Note: the PDK is modified. The flow below ran on ASAP7 with modified .lib files, in which the cells' delays, pin capacitances and power were randomly rescaled. The results are therefore not those of the original ASAP7. The other PDK files (.lef, .gds, wire RC) are unchanged.

$ cat src/rtl/mult_arbiter.sv
// Shared serial 16x8 shift-add multiplier with a two-port round-robin arbiter.
// One operand pair is accepted at a time; the result is tagged with the requester id.
//
// state | meaning
// IDLE  | waiting for a request; the grant is combinational
// MUL   | 8 cycles, one coefficient bit per clock, LSB first
// DONE  | result pulse cycle, then back to IDLE
module mult_arbiter #(
   parameter int FRAC = 8
) (
   input  logic        clk,
   input  logic        rst_n,
   input  logic        req0_valid,
   output logic        req0_ready,
   input  logic [15:0] req0_a,
   input  logic [7:0]  req0_b,
   input  logic        req1_valid,
   output logic        req1_ready,
   input  logic [15:0] req1_a,
   input  logic [7:0]  req1_b,
   output logic        res_valid,
   output logic        res_id,
   output logic [15:0] res_y,
   output logic        busy
);

   typedef enum logic [1:0] {IDLE, MUL, DONE} state_t;

   state_t      state;
   logic        last_grant;
   logic        grant_any;
   logic        grant_id;
   logic        id_lat;
   logic [15:0] a_lat;
   logic [7:0]  b_lat;
   logic [23:0] acc;
   logic [23:0] acc_next;
   logic [2:0]  cnt;

   // On a tie the port that did not win last time is served.
   always_comb begin
      grant_any = 1'b0;
      grant_id  = 1'b0;
      if (state == IDLE) begin
         if (req0_valid && req1_valid) begin
            grant_any = 1'b1;
            grant_id  = ~last_grant;
         end else if (req0_valid) begin
            grant_any = 1'b1;
            grant_id  = 1'b0;
         end else if (req1_valid) begin
            grant_any = 1'b1;
            grant_id  = 1'b1;
         end
      end
   end

   assign req0_ready = grant_any && !grant_id;
   assign req1_ready = grant_any &&  grant_id;

   always_comb begin
      acc_next = acc;
      if (b_lat[cnt])
         acc_next = acc + ({8'd0, a_lat} << cnt);
   end

   always_ff @(posedge clk or negedge rst_n) begin
      if (!rst_n) begin
         state      <= IDLE;
         last_grant <= 1'b1;
         id_lat     <= 1'b0;
         a_lat      <= '0;
         b_lat      <= '0;
         acc        <= '0;
         cnt        <= '0;
         res_valid  <= 1'b0;
         res_id     <= 1'b0;
         res_y      <= '0;
         busy       <= 1'b0;
      end else begin
         res_valid <= 1'b0;
         case (state)
            IDLE: begin
               if (grant_any) begin
                  a_lat      <= grant_id ? req1_a : req0_a;
                  b_lat      <= grant_id ? req1_b : req0_b;
                  id_lat     <= grant_id;
                  last_grant <= grant_id;
                  acc        <= '0;
                  cnt        <= '0;
                  busy       <= 1'b1;
                  state      <= MUL;
               end
            end
            MUL: begin
               acc <= acc_next;
               cnt <= cnt + 3'd1;
               // Result registers load on the last bit so they are valid during DONE.
               if (cnt == 3'd7) begin
                  res_valid <= 1'b1;
                  res_y     <= acc_next[FRAC+15:FRAC];
                  res_id    <= id_lat;
                  state     <= DONE;
               end
            end
            DONE: begin
               busy  <= 1'b0;
               state <= IDLE;
            end
            default: state <= IDLE;
         endcase
      end
   end

endmodule

$ cat config.mk
export PLATFORM = asap7
export DESIGN_NAME = mult_arbiter
export DESIGN_NICKNAME = d
export VERILOG_FILES = /design/src/rtl/mult_arbiter.sv
export SDC_FILE = /design/constraint.sdc
export NUM_CORES = 1
export LEC_CHECK = 0
export BC_NLDM_LIB_FILES = /design/modified/asap7sc7p5t_AO_RVT_FF_nldm_211120.lib /design/modified/asap7sc7p5t_INVBUF_RVT_FF_nldm_220122.lib /design/modified/asap7sc7p5t_OA_RVT_FF_nldm_211120.lib /design/modified/asap7sc7p5t_SIMPLE_RVT_FF_nldm_211120.lib /design/modified/asap7sc7p5t_SEQ_RVT_FF_nldm_220123.lib
export BUFFER_PORTS_ARGS = -buffer_cell BUFx2_ASAP7_75t_R
export CORE_MARGIN = 1
export CORE_UTILIZATION = 40
export CORNER = BC
export CTS_CLUSTER_DIAMETER = 5
export DETAILED_ROUTE_END_ITERATION = 8
export GPL_TIMING_DRIVEN = 0
export PLACE_DENSITY_LB_ADDON = 0.2
export SETUP_SLACK_MARGIN = 10.0
export SYNTH_ARGS = -nofsm -noshare
export SYNTH_HDL_FRONTEND = slang
export SYNTH_SLANG_ARGS = --single-unit
$ cat constraint.sdc
# times in ps, capacitances in fF
create_clock -name clk -period 410 [get_ports clk]
set_input_delay 82 -clock clk [delete_from_list [all_inputs] [get_ports clk]]
set_output_delay 82 -clock clk [all_outputs]
set_load 1 [all_outputs]
$ cat asap7_excerpts/config.mk
# Excerpt of asap7/config.mk
# A value set with ?= is a default, which the design's own settings replace.
export DONT_USE_CELLS          = *x1p*_ASAP7* *xp*_ASAP7*
export DONT_USE_CELLS          += SDF* ICG*
export MIN_ROUTING_LAYER       ?= M2
export MIN_CLK_ROUTING_LAYER   ?= M4
export MAX_ROUTING_LAYER       ?= M7
$ cat asap7_excerpts/tech.lef
# Excerpt of asap7/lef/asap7_tech_1x_201209.lef
LAYER M2
  TYPE ROUTING ;
  DIRECTION HORIZONTAL ;
  WIDTH 0.018 ;
  PITCH 0.045 0.036 ;
END M2
LAYER M3
  TYPE ROUTING ;
  DIRECTION VERTICAL ;
  PITCH 0.036 ;
  WIDTH 0.018 ;
END M3
LAYER M4
  TYPE ROUTING ;
  DIRECTION HORIZONTAL ;
  PITCH 0.048 ;
  WIDTH 0.024 ;
END M4
LAYER M5
  TYPE ROUTING ;
  DIRECTION VERTICAL ;
  PITCH 0.048 ;
  WIDTH 0.024 ;
END M5
LAYER M6
  TYPE ROUTING ;
  DIRECTION HORIZONTAL ;
  PITCH 0.064 ;
  WIDTH 0.032 ;
END M6
LAYER M7
  TYPE ROUTING ;
  DIRECTION VERTICAL ;
  PITCH 0.064 ;
  WIDTH 0.032 ;
  TYPE ROUTING ;
  DIRECTION VERTICAL ;
END M7
# Excerpt of asap7/lef/asap7sc7p5t_28_R_1x_220121a.lef
SITE asap7sc7p5t
  CLASS CORE ;
  SIZE 0.054 BY 0.270 ;
END asap7sc7p5t
$ cat asap7_excerpts/setRC.tcl
# Excerpt of asap7/setRC.tcl
# Resistance in kohm and capacitance in fF, per um of wire. Final timing uses extracted values instead.
set_layer_rc -layer M2 -resistance 4.62311E-02 -capacitance 1.84542E-01
set_layer_rc -layer M3 -resistance 3.63251E-02 -capacitance 1.53955E-01
set_layer_rc -layer M4 -resistance 2.03083E-02 -capacitance 1.89434E-01
set_layer_rc -layer M5 -resistance 1.93005E-02 -capacitance 1.71593E-01
set_layer_rc -layer M6 -resistance 1.18619E-02 -capacitance 1.76146E-01
set_layer_rc -layer M7 -resistance 1.25311E-02 -capacitance 1.47030E-01
set_wire_rc -signal -resistance 3.23151E-02 -capacitance 1.73323E-01
set_wire_rc -clock -resistance 5.13971E-02 -capacitance 1.44549E-01
$ cat asap7_excerpts/modified/cells.lib
/* Modified .lib (not the original ASAP7 values) */
/* An excerpt, not the whole library; the values are the modified ones that the flow read. It holds,
   for a selection of cell families, the type with the most instances after synthesis (run 1). Some
   cells of the worst setup path after layout (run 1) are included. Delay tables are given for some
   arcs of that path, cut to the rows and columns near its slews and loads. Where several tables fit
   an arc's edges, the slowest sets its delay; tables that set no delay on this path are left out.
   The other tables are samples, cut to their first index points. All files have the units and
   conditions of the first. Everything else is left out. */
/* /design/modified/asap7sc7p5t_AO_RVT_FF_nldm_211120.lib (modified) */
library (asap7sc7p5t_AO_RVT_FF_nldm_211120) {
  delay_model : table_lookup;
  capacitive_load_unit (1,ff);
  leakage_power_unit : "1pW";
  time_unit : "1ps";
  voltage_unit : "1V";
  nom_voltage : 0.77;
  lu_table_template (delay_template_7x7_x1) {
    variable_1 : input_net_transition;
    variable_2 : total_output_net_capacitance;
  }
  cell (AO21x1_ASAP7_75t_R) {
    area : 0.08748;
    leakage_power () {
      value : 143.526;
    }
    pin (Y) {
      direction : output;
      function : "(A1 * A2) + (B)";
      max_capacitance : 46.08;
      timing () {
        related_pin : "B";
        timing_sense : positive_unate;
        timing_type : combinational;
        when : "(!A1 * A2)";
        cell_rise (delay_template_7x7_x1) {
          index_1 ("10, 20");
          index_2 ("0.72, 1.44, 2.88");
          values ( \
            "11.0036, 12.9627, 16.6178", \
            "12.9766, 14.9763, 18.6678" \
          );
        }
      }
    }
    pin (A1) {
      direction : input;
      capacitance : 0.558007;
    }
    pin (A2) {
      direction : input;
      capacitance : 0.570756;
    }
    pin (B) {
      direction : input;
      capacitance : 0.571017;
    }
  }
}
/* /design/modified/asap7sc7p5t_INVBUF_RVT_FF_nldm_220122.lib (modified) */
library (asap7sc7p5t_INVBUF_RVT_FF_nldm_211120) {
  lu_table_template (delay_template_7x7_x1) {
    variable_1 : input_net_transition;
    variable_2 : total_output_net_capacitance;
  }
  cell (BUFx2_ASAP7_75t_R) {
    area : 0.0729;
    leakage_power () {
      value : 100.895;
    }
    pin (Y) {
      direction : output;
      function : "A";
      max_capacitance : 92.16;
      timing () {
        related_pin : "A";
        timing_sense : positive_unate;
        timing_type : combinational;
        cell_rise (delay_template_7x7_x1) {
          index_1 ("10, 20, 40");
          index_2 ("2.88, 5.76, 11.52");
          values ( \
            "16.3483, 20.3698, 27.9732", \
            "19.0122, 23.0235, 30.6259", \
            "22.7203, 26.7449, 34.4198" \
          );
        }
      }
    }
    pin (A) {
      direction : input;
      capacitance : 0.513567;
    }
  }
  cell (INVx1_ASAP7_75t_R) {
    area : 0.04374;
    leakage_power () {
      value : 31.3116;
    }
    pin (Y) {
      direction : output;
      function : "!A";
      max_capacitance : 46.08;
      timing () {
        related_pin : "A";
        timing_sense : negative_unate;
        timing_type : combinational;
        cell_rise (delay_template_7x7_x1) {
          index_1 ("5, 10");
          index_2 ("0.72, 1.44");
          values ( \
            "4.27289, 5.8976", \
            "5.48885, 7.2811" \
          );
        }
      }
    }
    pin (A) {
      direction : input;
      capacitance : 0.50595;
    }
  }
}
/* /design/modified/asap7sc7p5t_OA_RVT_FF_nldm_211120.lib (modified) */
library (asap7sc7p5t_OA_RVT_FF_nldm_211120) {
  lu_table_template (delay_template_7x7_x1) {
    variable_1 : input_net_transition;
    variable_2 : total_output_net_capacitance;
  }
  power_lut_template (power_template_7x7_x1) {
    variable_1 : input_transition_time;
    variable_2 : total_output_net_capacitance;
  }
  cell (OA211x2_ASAP7_75t_R) {
    area : 0.11664;
    leakage_power () {
      value : 128.548;
    }
    pin (Y) {
      direction : output;
      function : "(A1 * B * C) + (A2 * B * C)";
      max_capacitance : 92.16;
      timing () {
        related_pin : "B";
        timing_sense : positive_unate;
        timing_type : combinational;
        when : "(A1 * A2 * C)";
        cell_fall (delay_template_7x7_x1) {
          index_1 ("5, 10");
          index_2 ("1.44, 2.88");
          values ( \
            "28.8951, 32.1483", \
            "30.6846, 33.934" \
          );
        }
      }
      internal_power () {
        related_pin : "C";
        when : "(!A1 * A2 * B)";
        rise_power (power_template_7x7_x1) {
          index_1 ("5, 10");
          index_2 ("1.44, 2.88, 5.76");
          values ( \
            "0.208009, 0.213447, 0.221816", \
            "0.20608, 0.211334, 0.219776" \
          );
        }
      }
    }
    pin (A1) {
      direction : input;
      capacitance : 0.487049;
    }
    pin (A2) {
      direction : input;
      capacitance : 0.513377;
    }
    pin (B) {
      direction : input;
      capacitance : 0.393315;
    }
    pin (C) {
      direction : input;
      capacitance : 0.402535;
    }
  }
}
/* /design/modified/asap7sc7p5t_SIMPLE_RVT_FF_nldm_211120.lib (modified) */
library (asap7sc7p5t_SIMPLE_RVT_FF_nldm_250407) {
  lu_table_template (delay_template_7x7) {
    variable_1 : input_net_transition;
    variable_2 : total_output_net_capacitance;
  }
  power_lut_template (power_template_7x7) {
    variable_1 : input_transition_time;
    variable_2 : total_output_net_capacitance;
  }
  cell (AND2x2_ASAP7_75t_R) {
    area : 0.08748;
    cell_leakage_power : 84.0783;
    leakage_power () {
      value : 84.0783;
    }
    pin (Y) {
      direction : output;
      function : "(A * B)";
      max_capacitance : 92.16;
    }
    pin (A) {
      direction : input;
      capacitance : 0.520285;
    }
    pin (B) {
      direction : input;
      capacitance : 0.53085;
    }
  }
  cell (AND5x1_ASAP7_75t_R) {
    area : 0.11664;
    pin (Y) {
      direction : output;
      function : "(A * B * C * D * E)";
      max_capacitance : 368.64;
      timing () {
        related_pin : "A";
        timing_sense : positive_unate;
        timing_type : combinational;
        cell_rise (delay_template_7x7) {
          index_1 ("40, 80, 160");
          index_2 ("5.76, 11.52");
          values ( \
            "54.559, 73.2653", \
            "60.9683, 80.0349", \
            "70.1915, 89.0668" \
          );
        }
      }
    }
    pin (A) {
      direction : input;
      capacitance : 0.520519;
    }
    pin (B) {
      direction : input;
      capacitance : 0.479356;
    }
    pin (C) {
      direction : input;
      capacitance : 0.478056;
    }
    pin (D) {
      direction : input;
      capacitance : 0.47776;
    }
    pin (E) {
      direction : input;
      capacitance : 0.515573;
    }
  }
  cell (MAJx2_ASAP7_75t_R) {
    area : 0.13122;
    cell_leakage_power : 217.108;
    leakage_power () {
      value : 217.108;
    }
    pin (Y) {
      direction : output;
      function : "(A * B) + (A * C) + (B * C)";
      max_capacitance : 92.16;
      timing () {
        related_pin : "A";
        timing_sense : positive_unate;
        timing_type : combinational;
        cell_rise (delay_template_7x7) {
          index_1 ("5, 10, 20");
          index_2 ("1.44, 2.88, 5.76");
          values ( \
            "10.5499, 12.1821, 14.9743", \
            "11.4668, 13.0964, 15.8819", \
            "13.2805, 14.9054, 17.6843" \
          );
        }
      }
    }
    pin (A) {
      direction : input;
      capacitance : 0.574277;
    }
    pin (B) {
      direction : input;
      capacitance : 1.08811;
    }
    pin (C) {
      direction : input;
      capacitance : 0.937042;
    }
  }
  cell (NAND2x1_ASAP7_75t_R) {
    area : 0.08748;
    cell_leakage_power : 77.4042;
    leakage_power () {
      value : 77.4042;
    }
    pin (Y) {
      direction : output;
      function : "(!A) + (!B)";
      max_capacitance : 46.08;
      timing () {
        related_pin : "B";
        timing_sense : negative_unate;
        timing_type : combinational;
        cell_fall (delay_template_7x7) {
          index_1 ("20, 40");
          index_2 ("0.72, 1.44");
          values ( \
            "5.118, 6.7719", \
            "6.12942, 8.34897" \
          );
        }
      }
      internal_power () {
        related_pin : "B";
        rise_power (power_template_7x7) {
          index_1 ("5, 10");
          index_2 ("0.72, 1.44, 2.88");
          values ( \
            "0.209784, 0.229361, 0.247274", \
            "0.191335, 0.208321, 0.228077" \
          );
        }
      }
    }
    pin (A) {
      direction : input;
      capacitance : 0.798445;
    }
    pin (B) {
      direction : input;
      capacitance : 0.799607;
    }
  }
  cell (NOR2x1_ASAP7_75t_R) {
    area : 0.08748;
    cell_leakage_power : 41.2856;
    leakage_power () {
      value : 41.2856;
    }
    pin (Y) {
      direction : output;
      function : "(!A * !B)";
      max_capacitance : 46.08;
      timing () {
        related_pin : "B";
        timing_sense : negative_unate;
        timing_type : combinational;
        cell_rise (delay_template_7x7) {
          index_1 ("10, 20, 40");
          index_2 ("2.88, 5.76");
          values ( \
            "8.34479, 13.0423", \
            "10.3121, 15.0329", \
            "13.1904, 18.9568" \
          );
        }
      }
    }
    pin (A) {
      direction : input;
      capacitance : 0.806186;
    }
    pin (B) {
      direction : input;
      capacitance : 0.817101;
    }
  }
  cell (OR3x1_ASAP7_75t_R) {
    area : 0.08748;
    cell_leakage_power : 82.9996;
    leakage_power () {
      value : 82.9996;
    }
    pin (Y) {
      direction : output;
      function : "(A) + (B) + (C)";
      max_capacitance : 46.08;
      timing () {
        related_pin : "A";
        timing_sense : positive_unate;
        timing_type : combinational;
        cell_rise (delay_template_7x7) {
          index_1 ("5, 10, 20");
          index_2 ("0.72, 1.44, 2.88");
          values ( \
            "11.2836, 13.6347, 18.0414", \
            "12.8732, 15.2272, 19.6423", \
            "15.0444, 17.4323, 21.9079" \
          );
        }
      }
    }
    pin (A) {
      direction : input;
      capacitance : 0.457587;
    }
    pin (B) {
      direction : input;
      capacitance : 0.429231;
    }
    pin (C) {
      direction : input;
      capacitance : 0.452388;
    }
  }
  cell (TIEHIx1_ASAP7_75t_R) {
    area : 0.04374;
    cell_leakage_power : 1.08971;
    leakage_power () {
      value : 1.08971;
    }
    pin (H) {
      direction : output;
      function : "1";
    }
  }
  cell (XNOR2x2_ASAP7_75t_R) {
    area : 0.16038;
    cell_leakage_power : 180.607;
    leakage_power () {
      value : 180.607;
    }
    pin (Y) {
      direction : output;
      function : "(A * B) + (!A * !B)";
      max_capacitance : 92.16;
      timing () {
        related_pin : "A";
        timing_sense : non_unate;
        timing_type : combinational;
        cell_rise (delay_template_7x7) {
          index_1 ("5, 10, 20");
          index_2 ("1.44, 2.88, 5.76");
          values ( \
            "13.2706, 14.7217, 17.327", \
            "14.01, 15.4646, 18.0673", \
            "15.3043, 16.757, 19.3664" \
          );
        }
      }
    }
    pin (A) {
      direction : input;
      capacitance : 1.13635;
    }
    pin (B) {
      direction : input;
      capacitance : 1.06506;
    }
  }
}
/* /design/modified/asap7sc7p5t_SEQ_RVT_FF_nldm_220123.lib (modified) */
library (asap7sc7p5t_SEQ_RVT_FF_nldm_220123) {
  lu_table_template (delay_template_7x7) {
    variable_1 : input_net_transition;
    variable_2 : total_output_net_capacitance;
  }
  power_lut_template (passive_power_template_7x1) {
    variable_1 : input_transition_time;
  }
  cell (DFFASRHQNx1_ASAP7_75t_R) {
    area : 0.37908;
    leakage_power () {
      value : 171.604;
    }
    pin (QN) {
      direction : output;
      function : "IQN";
      max_capacitance : 46.08;
      timing () {
        related_pin : "CLK";
        timing_sense : non_unate;
        timing_type : rising_edge;
        cell_rise (delay_template_7x7) {
          index_1 ("10, 20");
          index_2 ("1.44, 2.88");
          values ( \
            "28.5607, 32.5267", \
            "30.4023, 34.3679" \
          );
        }
      }
    }
    pin (CLK) {
      direction : input;
      capacitance : 0.442774;
      internal_power () {
        when : "(!D * !RESETN * !SETN * !QN)";
        rise_power (passive_power_template_7x1) {
          index_1 ("5, 10, 20");
          values ( \
            "0.27429, 0.270321, 0.266477" \
          );
        }
      }
    }
    pin (D) {
      direction : input;
      capacitance : 0.548618;
    }
    pin (RESETN) {
      direction : input;
      capacitance : 0.70656;
    }
    pin (SETN) {
      direction : input;
      capacitance : 1.02472;
    }
    ff (IQN,IQNN) {
      clear : "!SETN";
      clocked_on : "CLK";
      next_state : "!D";
      preset : "!RESETN";
    }
  }
}
Results with the modified .lib:
**Use of the excerpt's cells after synthesis (run 1)**

Instances and area:

| library cell | count | total area (um^2) |
|---|---|---|
| INVx1 | 96 | 4.199 |
| DFFASRHQNx1 | 74 | 28.052 |
| NAND2x1 | 70 | 6.124 |
| OA211x2 | 57 | 6.648 |
| AO21x1 | 57 | 4.986 |
| AND2x2 | 46 | 4.024 |
| BUFx2 | 34 | 2.479 |
| XNOR2x2 | 28 | 4.491 |
| OR3x1 | 26 | 2.274 |
| NOR2x1 | 12 | 1.050 |
| MAJx2 | 9 | 1.181 |
| AND5x1 | 3 | 0.350 |
| TIEHIx1 | 1 | 0.044 |
| types not in the excerpt (28) | 230 | 28.154 |
| total | 743 | 94.056 |

**Cell delays on the worst setup path of the routed design (run 1)**

Extracted parasitics: loads include the wires, and delays are computed at the effective capacitance, not at the whole load.

- Path type: register -> register
- Clock arrival at the launching flip-flop: 44.7 ps

Arcs:

| library cell | pins | edges | wire delay to the input (ps) | input transition (ps) | load (fF) | cell delay (ps) |
|---|---|---|---|---|---|---|
| DFFASRHQNx1 | CLK->QN | rise->rise | 0.0 | 16.4 | 2.21 | 31.8 |
| BUFx2 | A->Y | rise->rise | 0.1 | 16.0 | 6.92 | 23.1 |
| BUFx2 | A->Y | rise->rise | 0.2 | 24.1 | 9.18 | 27.4 |
| BUFx2 | A->Y | rise->rise | 2.3 | 32.2 | 8.15 | 28.0 |
| AOI211x1 | A1->Y | rise->fall | 1.1 | 28.3 | 3.03 | 23.3 |
| OAI21x1 | A2->Y | fall->rise | 0.5 | 35.9 | 3.21 | 23.3 |
| AND4x1 | D->Y | rise->rise | 0.5 | 31.7 | 6.09 | 47.6 |
| AND5x1 | A->Y | rise->rise | 0.7 | 50.5 | 1.83 | 43.4 |
| NAND2x1 | B->Y | rise->fall | 0.1 | 22.1 | 0.46 | 4.6 |
| OA211x2 | B->Y | fall->fall | 0.0 | 5.7 | 1.11 | 28.4 |
| NOR2x1 | B->Y | fall->rise | 0.1 | 11.5 | 3.25 | 9.0 |
| AND3x1 | C->Y | rise->rise | 0.5 | 15.8 | 0.68 | 21.4 |
| AO21x1 | B->Y | rise->rise | 0.1 | 10.7 | 0.66 | 11.0 |

- Arrival: 373.2 ps
- Data required time: 446.2 ps
- Path slack: 73.0 ps

Results with the modified .lib:
==> results of run 1 <==
## area by class of cell
cell class	instances	area, µm²	share of cell area, %
clock inverters	5	0.437	0.406
multi-input cells	533	58.6	54.4
inverters	96	4.20	3.90
repair buffers	72	5.25	4.87
plain buffers	39	3.18	2.95
clock buffers	11	1.56	1.45
well taps	112	3.27	3.03
flip-flops and latches	74	28.1	26.0
tie cells	74	3.24	3.00
## worst max path at each step
stage,start,end
final,cnt[0],acc[23]
after global placement,cnt[1],acc[20]
after floorplan,cnt[1],acc[20]
after CTS,cnt[0],acc[23]
after detailed placement,cnt[0],acc[23]
after global routing,cnt[0],acc[23]
## placed cells by master (no fill, tap or decap), types with 11 or more instances in the layout
cell                       n
AND4x1_ASAP7_75t_R        18
INVx1_ASAP7_75t_R         96
DFFASRHQNx1_ASAP7_75t_R   74
AOI21x1_ASAP7_75t_R       30
OAI21x1_ASAP7_75t_R       22
OR3x1_ASAP7_75t_R         26
NAND2x1_ASAP7_75t_R       70
OA211x2_ASAP7_75t_R       57
AO21x1_ASAP7_75t_R        57
AND3x1_ASAP7_75t_R        40
NOR2x1_ASAP7_75t_R        12
AND2x2_ASAP7_75t_R        46
XNOR2x2_ASAP7_75t_R       28
TIEHIx1_ASAP7_75t_R       74
AOI211x1_ASAP7_75t_R      11
BUFx2_ASAP7_75t_R        106
OA21x2_ASAP7_75t_R        27
## kinds of logic after synthesis
family	count (synthesis)
AOI/OAI and AO/OA	246
xor gates and xnor gates	36
adders and majority gates	9
buffers and inverters	135
DFF	74
other	1
and+or+nand+nor	242
## sequential cells by signal, indices dropped and copies added (netlist names)
register,cells
last_grant,1
acc,24
cnt,3
state,2
busy,1
res_id,1
b_lat,8
id_lat,1
a_lat,16
res_valid,1
res_y,16
## routing by layer
layer  vias to the layer above  wire length (µm)
M1                        2854                 -
M2                        4017               879
M7                           -                 0
M5                           0                46
M6                           0                 0
M3                         317              1010
M4                          33               162
## metrics by stage
stage	cell area (µm²)	hold WS [ps]	worst slack, ps
2_1_floorplan	97.2	26.0	103
3_3_place_gp	106	27.1	77.9
3_5_place_dp	106	27.2	78.5
4_1_cts	108	27.3	76.1
5_1_grt	108	28.3	63.9
6_report	108	27.0	73.0
==> impl_summary.txt, run 1 <==
----------------------------------------------------
[Run status]
  Status ... completed

[STA]
  Period utilisation layout ... 82.2%
  Unrepaired setup endpoints after global routing ... no
  Setup total negative slack ... 0 ps
  Min Tclk post-route ... around 340 ps
  Clock Skew ... 4.13 ps
  Final hold violations ... 0
  Peak Freq ... 2970 MHz
  Slew HR ... 10.9%
  Number of setup violations in the final report ... 0
  Worst Max-Slew Pin Slew ... roughly 290 ps
  Final max-slew violation count ... 0

[Clock tree]
  H-tree level count ... 3
  Number of resized instances in the post-cts repair step ... 0
  Number of setup buffers added after CTS ... 0
  Cts-stage hold buffer count ... 0
  Number of clock sinks seen by CTS ... 74
  TritonCTS clock tree ... built
  Clock insertion delay at the later pin of the skew report ... roughly 47 ps
  Clock root cell ... BUFx4_ASAP7_75t_R
  Num CTS Buffers ... 9
  Clock Pin Slew Worst Setup and Hold Paths ... roughly 17 ps
  Number of buffers between clock root and the deepest sink ... 2

[Final layout]
  Synthesis-to-layout area growth ... 14.6%
  Final core utilization ... a little under half
  Share of cells above drive strength 1 ... a little over a third
  Net count reported at finish ... ~950
  Fill cell count ... approximately 1,300
  Final antenna diode count ... 0
  Non-filler instance count after layout ... ~1,000

[Drt]
  Antenna violation net count after detailed routing ... 0
  WL per Instance ... just over 2 µm
  DR DRC count ... 0
  Via density per instance ... ~7
  Iteration count of the initial detailed-routing pass ... 4
  Total wirelength of the detailed-routed design ... ~2100 µm
  First-iteration detailed-routing DRC count ... approximately 160
  Vias after detailed routing ... roughly 7,200

[Global routing]
  Wire length of the first global-routing pass ... ~3400 µm
  Largest net degree at the start of global routing ... 75
  Overflow after GRT ... 0
  M2 track utilization from global routing ... approximately 20%
  Via count of the first global-routing pass ... around 6,700
  Overall routing resource usage ... under 10%
  M4 layer usage reported by global route ... about 2.6%
  Routing usage on M3 ... 16.7%
  Most crowded layer after global routing ... M2

[Synth]
  Per-instance average area after synthesis ... about 0.13 µm²
  Post-synthesis instance area ... ~94 µm²
  Yosys cell types ... slightly above 40
  Simple logic cell fraction of the synthesized area ... between 20% and 30%
  Dominant combinational cell family by area after synthesis ... compound AO/OA/AOI/OAI gates
  Portion of the post-synthesis area used by sequential elements ... around 30%
  Arithmetic-cell share of the synthesized area counting full adders, half adders and majority gates ... 1.26%
  Post-synth top flop ... DFFASRHQNx1_ASAP7_75t_R
  Xor-xnor portion of the synthesized cell area ... approximately 6.1%
  Most common cell in the synthesized netlist ... INVx1_ASAP7_75t_R
  Compound-cell area share of the yosys netlist ... between 30 and 40%
  Synthesis-stage register bit count ... 74
  Cell taking the most area after synthesis ... DFFASRHQNx1_ASAP7_75t_R
  Share of flip-flops with an asynchronous set or reset after synthesis ... 100%
  Gate count of the mapped netlist ... 743
  Fraction of synthesized cell area taken by the top area cell type ... between 20% and 30%
  Number of synthesis warnings ... 1
  Top cells by instance count after synthesis ... 96 x INVx1_ASAP7_75t_R, 74 x DFFASRHQNx1_ASAP7_75t_R, 70 x NAND2x1_ASAP7_75t_R, 57 x AO21x1_ASAP7_75t_R, 57 x OA211x2_ASAP7_75t_R
  Area contributors post-synth ... DFFASRHQNx1_ASAP7_75t_R 30%, OA211x2_ASAP7_75t_R 7.1%, NAND2x1_ASAP7_75t_R 6.5%

[Worst setup path]
  Crit Path Category ... flop to flop
  Reg2reg setup slack ... 73 ps
  Cell type group with the largest total delay on the critical path ... simple AND/OR/NAND/NOR gates
  WP buf/inv ... 3
  CP Data Arrival Time ... around 370 ps
  Required arrival time at the worst endpoint ... 446 ps
  Critical Path Start Type ... flop
  Terminus of the critical flop-to-flop path ... acc[23]
  Endpoint kind of the worst setup timing path ... flop
  Maximum fanout encountered on the critical timing path ... 10
  CP cell instances ... BUFx2 > BUFx2 > BUFx2 > AOI211x1 > OAI21x1 > AND4x1 > AND5x1 > NAND2x1 > OA211x2 > NOR2x1 > AND3x1 > AO21x1
  Max incr delay on CP ... 48 ps
  R2R Path Start ... cnt[0]
  Depth of the most critical reg-to-reg path ... 12
  Most frequent cell on the critical path ... BUFx2_ASAP7_75t_R
  Crit-path slowest cell ... AND4x1_ASAP7_75t_R
  Number of cells on the critical path ... 12

[Floorplan]
  Floorplan die height ... 17.3 µm
  Die area ... around 300 µm²
  Number of standard-cell rows in the floorplan ... 56
  Top Ports ... 73
  Initial Utilization ... 40.7%
  Horizontal die dimension ... ~17 µm
  Placeable core region ... around 230 µm²

[Placed design]
  Number of buffer cells added on primary ports ... between 70 and 80
  Global placement routability congestion ... between 0.5 and 0.6
  Detailed placement HPWL ... 1660 µm
  Cell total after placement ... about 1,000

[Min path]
  Hold Path Depth ... 1
  Path class of the lowest-slack min-delay path ... flop to flop
  Worst Min Path Start ... b_lat[1]
  Hold worst-path end ... b_lat[1]

[Flow run]
  Number of max-cap violations ... 0

----------------------------------------------------
Power of run 1 is left out: the tool's default activity adds up to more than one toggle a clock period on the data nets, which glitch-free logic cannot reach.
==> run 2, diff against run 1 <==
==> constraint.sdc (replaced) <==
# times in ps, capacitances in fF
create_clock -name clk -period 275 [get_ports clk]
set_input_delay 55 -clock clk [delete_from_list [all_inputs] [get_ports clk]]
set_output_delay 55 -clock clk [all_outputs]
set_load 1 [all_outputs]
Results with the modified .lib:
==> run 2 against run 1 <==
The flow now finishes with violations (setup timing). Worst hold slack better by 0.098 ps. Sequential share of layout area down 1.7 points. Cell count up 5.6%. Global-route usage up 0.20 points. Cell area up 7.1%. Worst setup slack worse by 110 ps. Fmax up 7.8%. Sequential cell count unchanged. Utilization up 3.3 points. Critical path depth up 2. Clock skew down 0.099 ps.
==> impl_summary.txt, run 2 (synthesis results as in run 1) <==
----------------------------------------------------
[Run status]
  Status ... complete, but fails checks
  Violated checks ... setup timing

[Final layout]
  Reg with most FFs ... acc
  Final antenna diode count ... 0 (unchanged)
  Top Registers ... acc: 24 flops, a_lat: 16 flops, res_y: 16 flops
  Synthesis-to-layout area growth ... 22.7%
  Non-filler instance count after layout ... 1,073 (+5.6%)
  Leading cell type in the layout, fill and taps excluded ... INVx1_ASAP7_75t_R
  Net count reported at finish ... 1,008 (+6.0%)
  Top library cells by usage in the layout, fill and taps aside ... 96 x INVx1_ASAP7_75t_R, 92 x BUFx2_ASAP7_75t_R, 74 x DFFASRHQNx1_ASAP7_75t_R, 74 x TIEHIx1_ASAP7_75t_R, 65 x NAND2x1_ASAP7_75t_R
  Flip-flop count of the largest register, all copies and words added ... 24 (unchanged)
  Share of cells above drive strength 1 ... 41.8% (+5.5 points)

[Floorplan]
  Floorplan die height ... 17.3 µm (unchanged)
  Placeable core region ... 231 µm² (unchanged)
  Number of standard-cell rows in the floorplan ... 56 (unchanged)
  Top Ports ... 73 (unchanged)
  Die area ... 300 µm² (unchanged)
  Horizontal die dimension ... 17.3 µm (unchanged)
  Initial Utilization ... 40.7% (unchanged)

[Drt]
  Total wirelength of the detailed-routed design ... 2170 µm (+3.6%)
  First-iteration detailed-routing DRC count ... 136 (-16%)
  WL per Instance ... 2.02 µm (-1.9%)
  DR DRC count ... 0 (unchanged)
  Antenna violation net count after detailed routing ... 0 (unchanged)
  Via density per instance ... 7.02 (-1.3%)
  Vias after detailed routing ... 7,529 (+4.3%)
  Iteration count of the initial detailed-routing pass ... 4 (unchanged)

[STA]
  Worst setup slack after layout ... -37.8 ps (-111 ps)
  Setup total negative slack ... -822 ps (-822 ps)
  Unrepaired setup endpoints after global routing ... yes
  Period utilisation layout ... 114% (+32 points)
  Min Tclk post-route ... 313 ps (-24.3 ps)
  Number of setup violations in the final report ... 36 (+36)
  Slew HR ... 26.9% (+16 points)
  Peak Freq ... 3200 MHz (+7.8%)
  Worst Max-Slew Pin Slew ... 234 ps (-51.4 ps)
  Clock Skew ... 4.03 ps (-0.0993 ps)
  Final hold violations ... 0 (unchanged)
  Final max-slew violation count ... 0 (unchanged)

[Global routing]
  Largest net degree at the start of global routing ... 75 (unchanged)
  Via count of the first global-routing pass ... 6,902 (+2.8%)
  Overflow after GRT ... 0 (unchanged)
  Overall routing resource usage ... 8.74% (+0.20 points)
  Wire length of the first global-routing pass ... 3430 µm (+2.0%)

[Flow run]
  Number of max-cap violations ... 0 (unchanged)

[Clock tree]
  Clock root cell ... BUFx4_ASAP7_75t_R
  H-tree level count ... 3 (unchanged)
  Number of clock sinks seen by CTS ... 74 (unchanged)
  Clock insertion delay at the later pin of the skew report ... 47 ps (about the same)
  Number of buffers between clock root and the deepest sink ... 2 (unchanged)
  Num CTS Buffers ... 9 (unchanged)
  Cts-stage hold buffer count ... 0 (unchanged)
  Clock Pin Slew Worst Setup and Hold Paths ... 18 ps (about the same)
  TritonCTS clock tree ... built

[Placed design]
  Cell total after placement ... 1,000 (unchanged)
  Detailed placement HPWL ... 1660 µm (+0.18%)
  Number of buffer cells added on primary ports ... 72 (unchanged)
  Global placement routability congestion ... 0.589 (-0.25%)

[Worst setup path]
  Crit Path Category ... flop to flop
  Required arrival time at the worst endpoint ... 320 ps (-126 ps)
  Critical Path Start Type ... flop
  Endpoint kind of the worst setup timing path ... flop
  Maximum fanout encountered on the critical timing path ... 10 (unchanged)
  CP Data Arrival Time ... 358 ps (-16 ps)

[Min path]
  Path class of the lowest-slack min-delay path ... flop to flop

----------------------------------------------------
run 2: final timing paths:
check	start	cells after the start	to	slack [ps]
worst max-delay path	cnt[1]	14	acc[20]	-38
worst min-delay path	b_lat[7]	1	b_lat[7]	27
worst max register to register	cnt[1]	14	acc[20]	-38
worst min register to register	b_lat[7]	1	b_lat[7]	27
max in group asynchronous	rst_n	1	last_grant	147
min in group asynchronous	rst_n	1	acc[6]	61
run 2: metal layers:
metal / up-vias / wire length, µm / GRT usage, %
M4: 31 / 150 / 2.05
M5: 0 / 34 / 1.92
M7: - / 0 / 0
M2: 4210 / 906 / 20.6
M3: 320 / 1080 / 18.0
M6: 0 / 0 / 0
M1: 2968 / - / -
run 2: layout make-up:
class	count	area, µm²
fill	1306	116
tap	112	3.27
buffer	39	4.11
tie	74	3.24
sequential	74	28.1
timing repair buffer	129	10.6
clock buffer	11	1.41
clock inverter	5	0.481
inverter	96	4.21
multi-input combinational	533	60.0
run 2: stage by stage:
step | area (µm²) | hold slack [ps] | setup slack, ps | util [%]
after floorplan | 97.9 | 26.0 | -26.5 | -
after global placement | 106 | 27.1 | -48.3 | 46.0
after detailed placement | 106 | 27.1 | -46.4 | 46.0
after CTS | 114 | 27.2 | -36.5 | 49.2
after global routing | 115 | 28.4 | -46.2 | 49.9
final | 115 | 27.1 | -37.8 | 49.9
run 2: critical path, stage by stage (launching register included):
cell                     delay [ps]
DFFASRHQNx1_ASAP7_75t_R          29
BUFx6f_ASAP7_75t_R               15
BUFx4f_ASAP7_75t_R               17
BUFx6f_ASAP7_75t_R               16
AND2x2_ASAP7_75t_R               20
AO221x1_ASAP7_75t_R              24
BUFx3_ASAP7_75t_R                16
AND5x1_ASAP7_75t_R               34
AO21x1_ASAP7_75t_R               15
AO21x1_ASAP7_75t_R               13
AO221x1_ASAP7_75t_R              25
AO21x1_ASAP7_75t_R               16
XNOR2x2_ASAP7_75t_R              19
OA211x2_ASAP7_75t_R              25
OR3x1_ASAP7_75t_R                23
run 2: timing repair:
item,in CTS,in global routing
resized for setup,31,15
cloned,1,1
pin swaps,41,32
endpoints found under the setup margin,40,40
setup buffers,45,10
endpoints found under the hold margin,0,0
Power of run 2 is left out for the same reason.
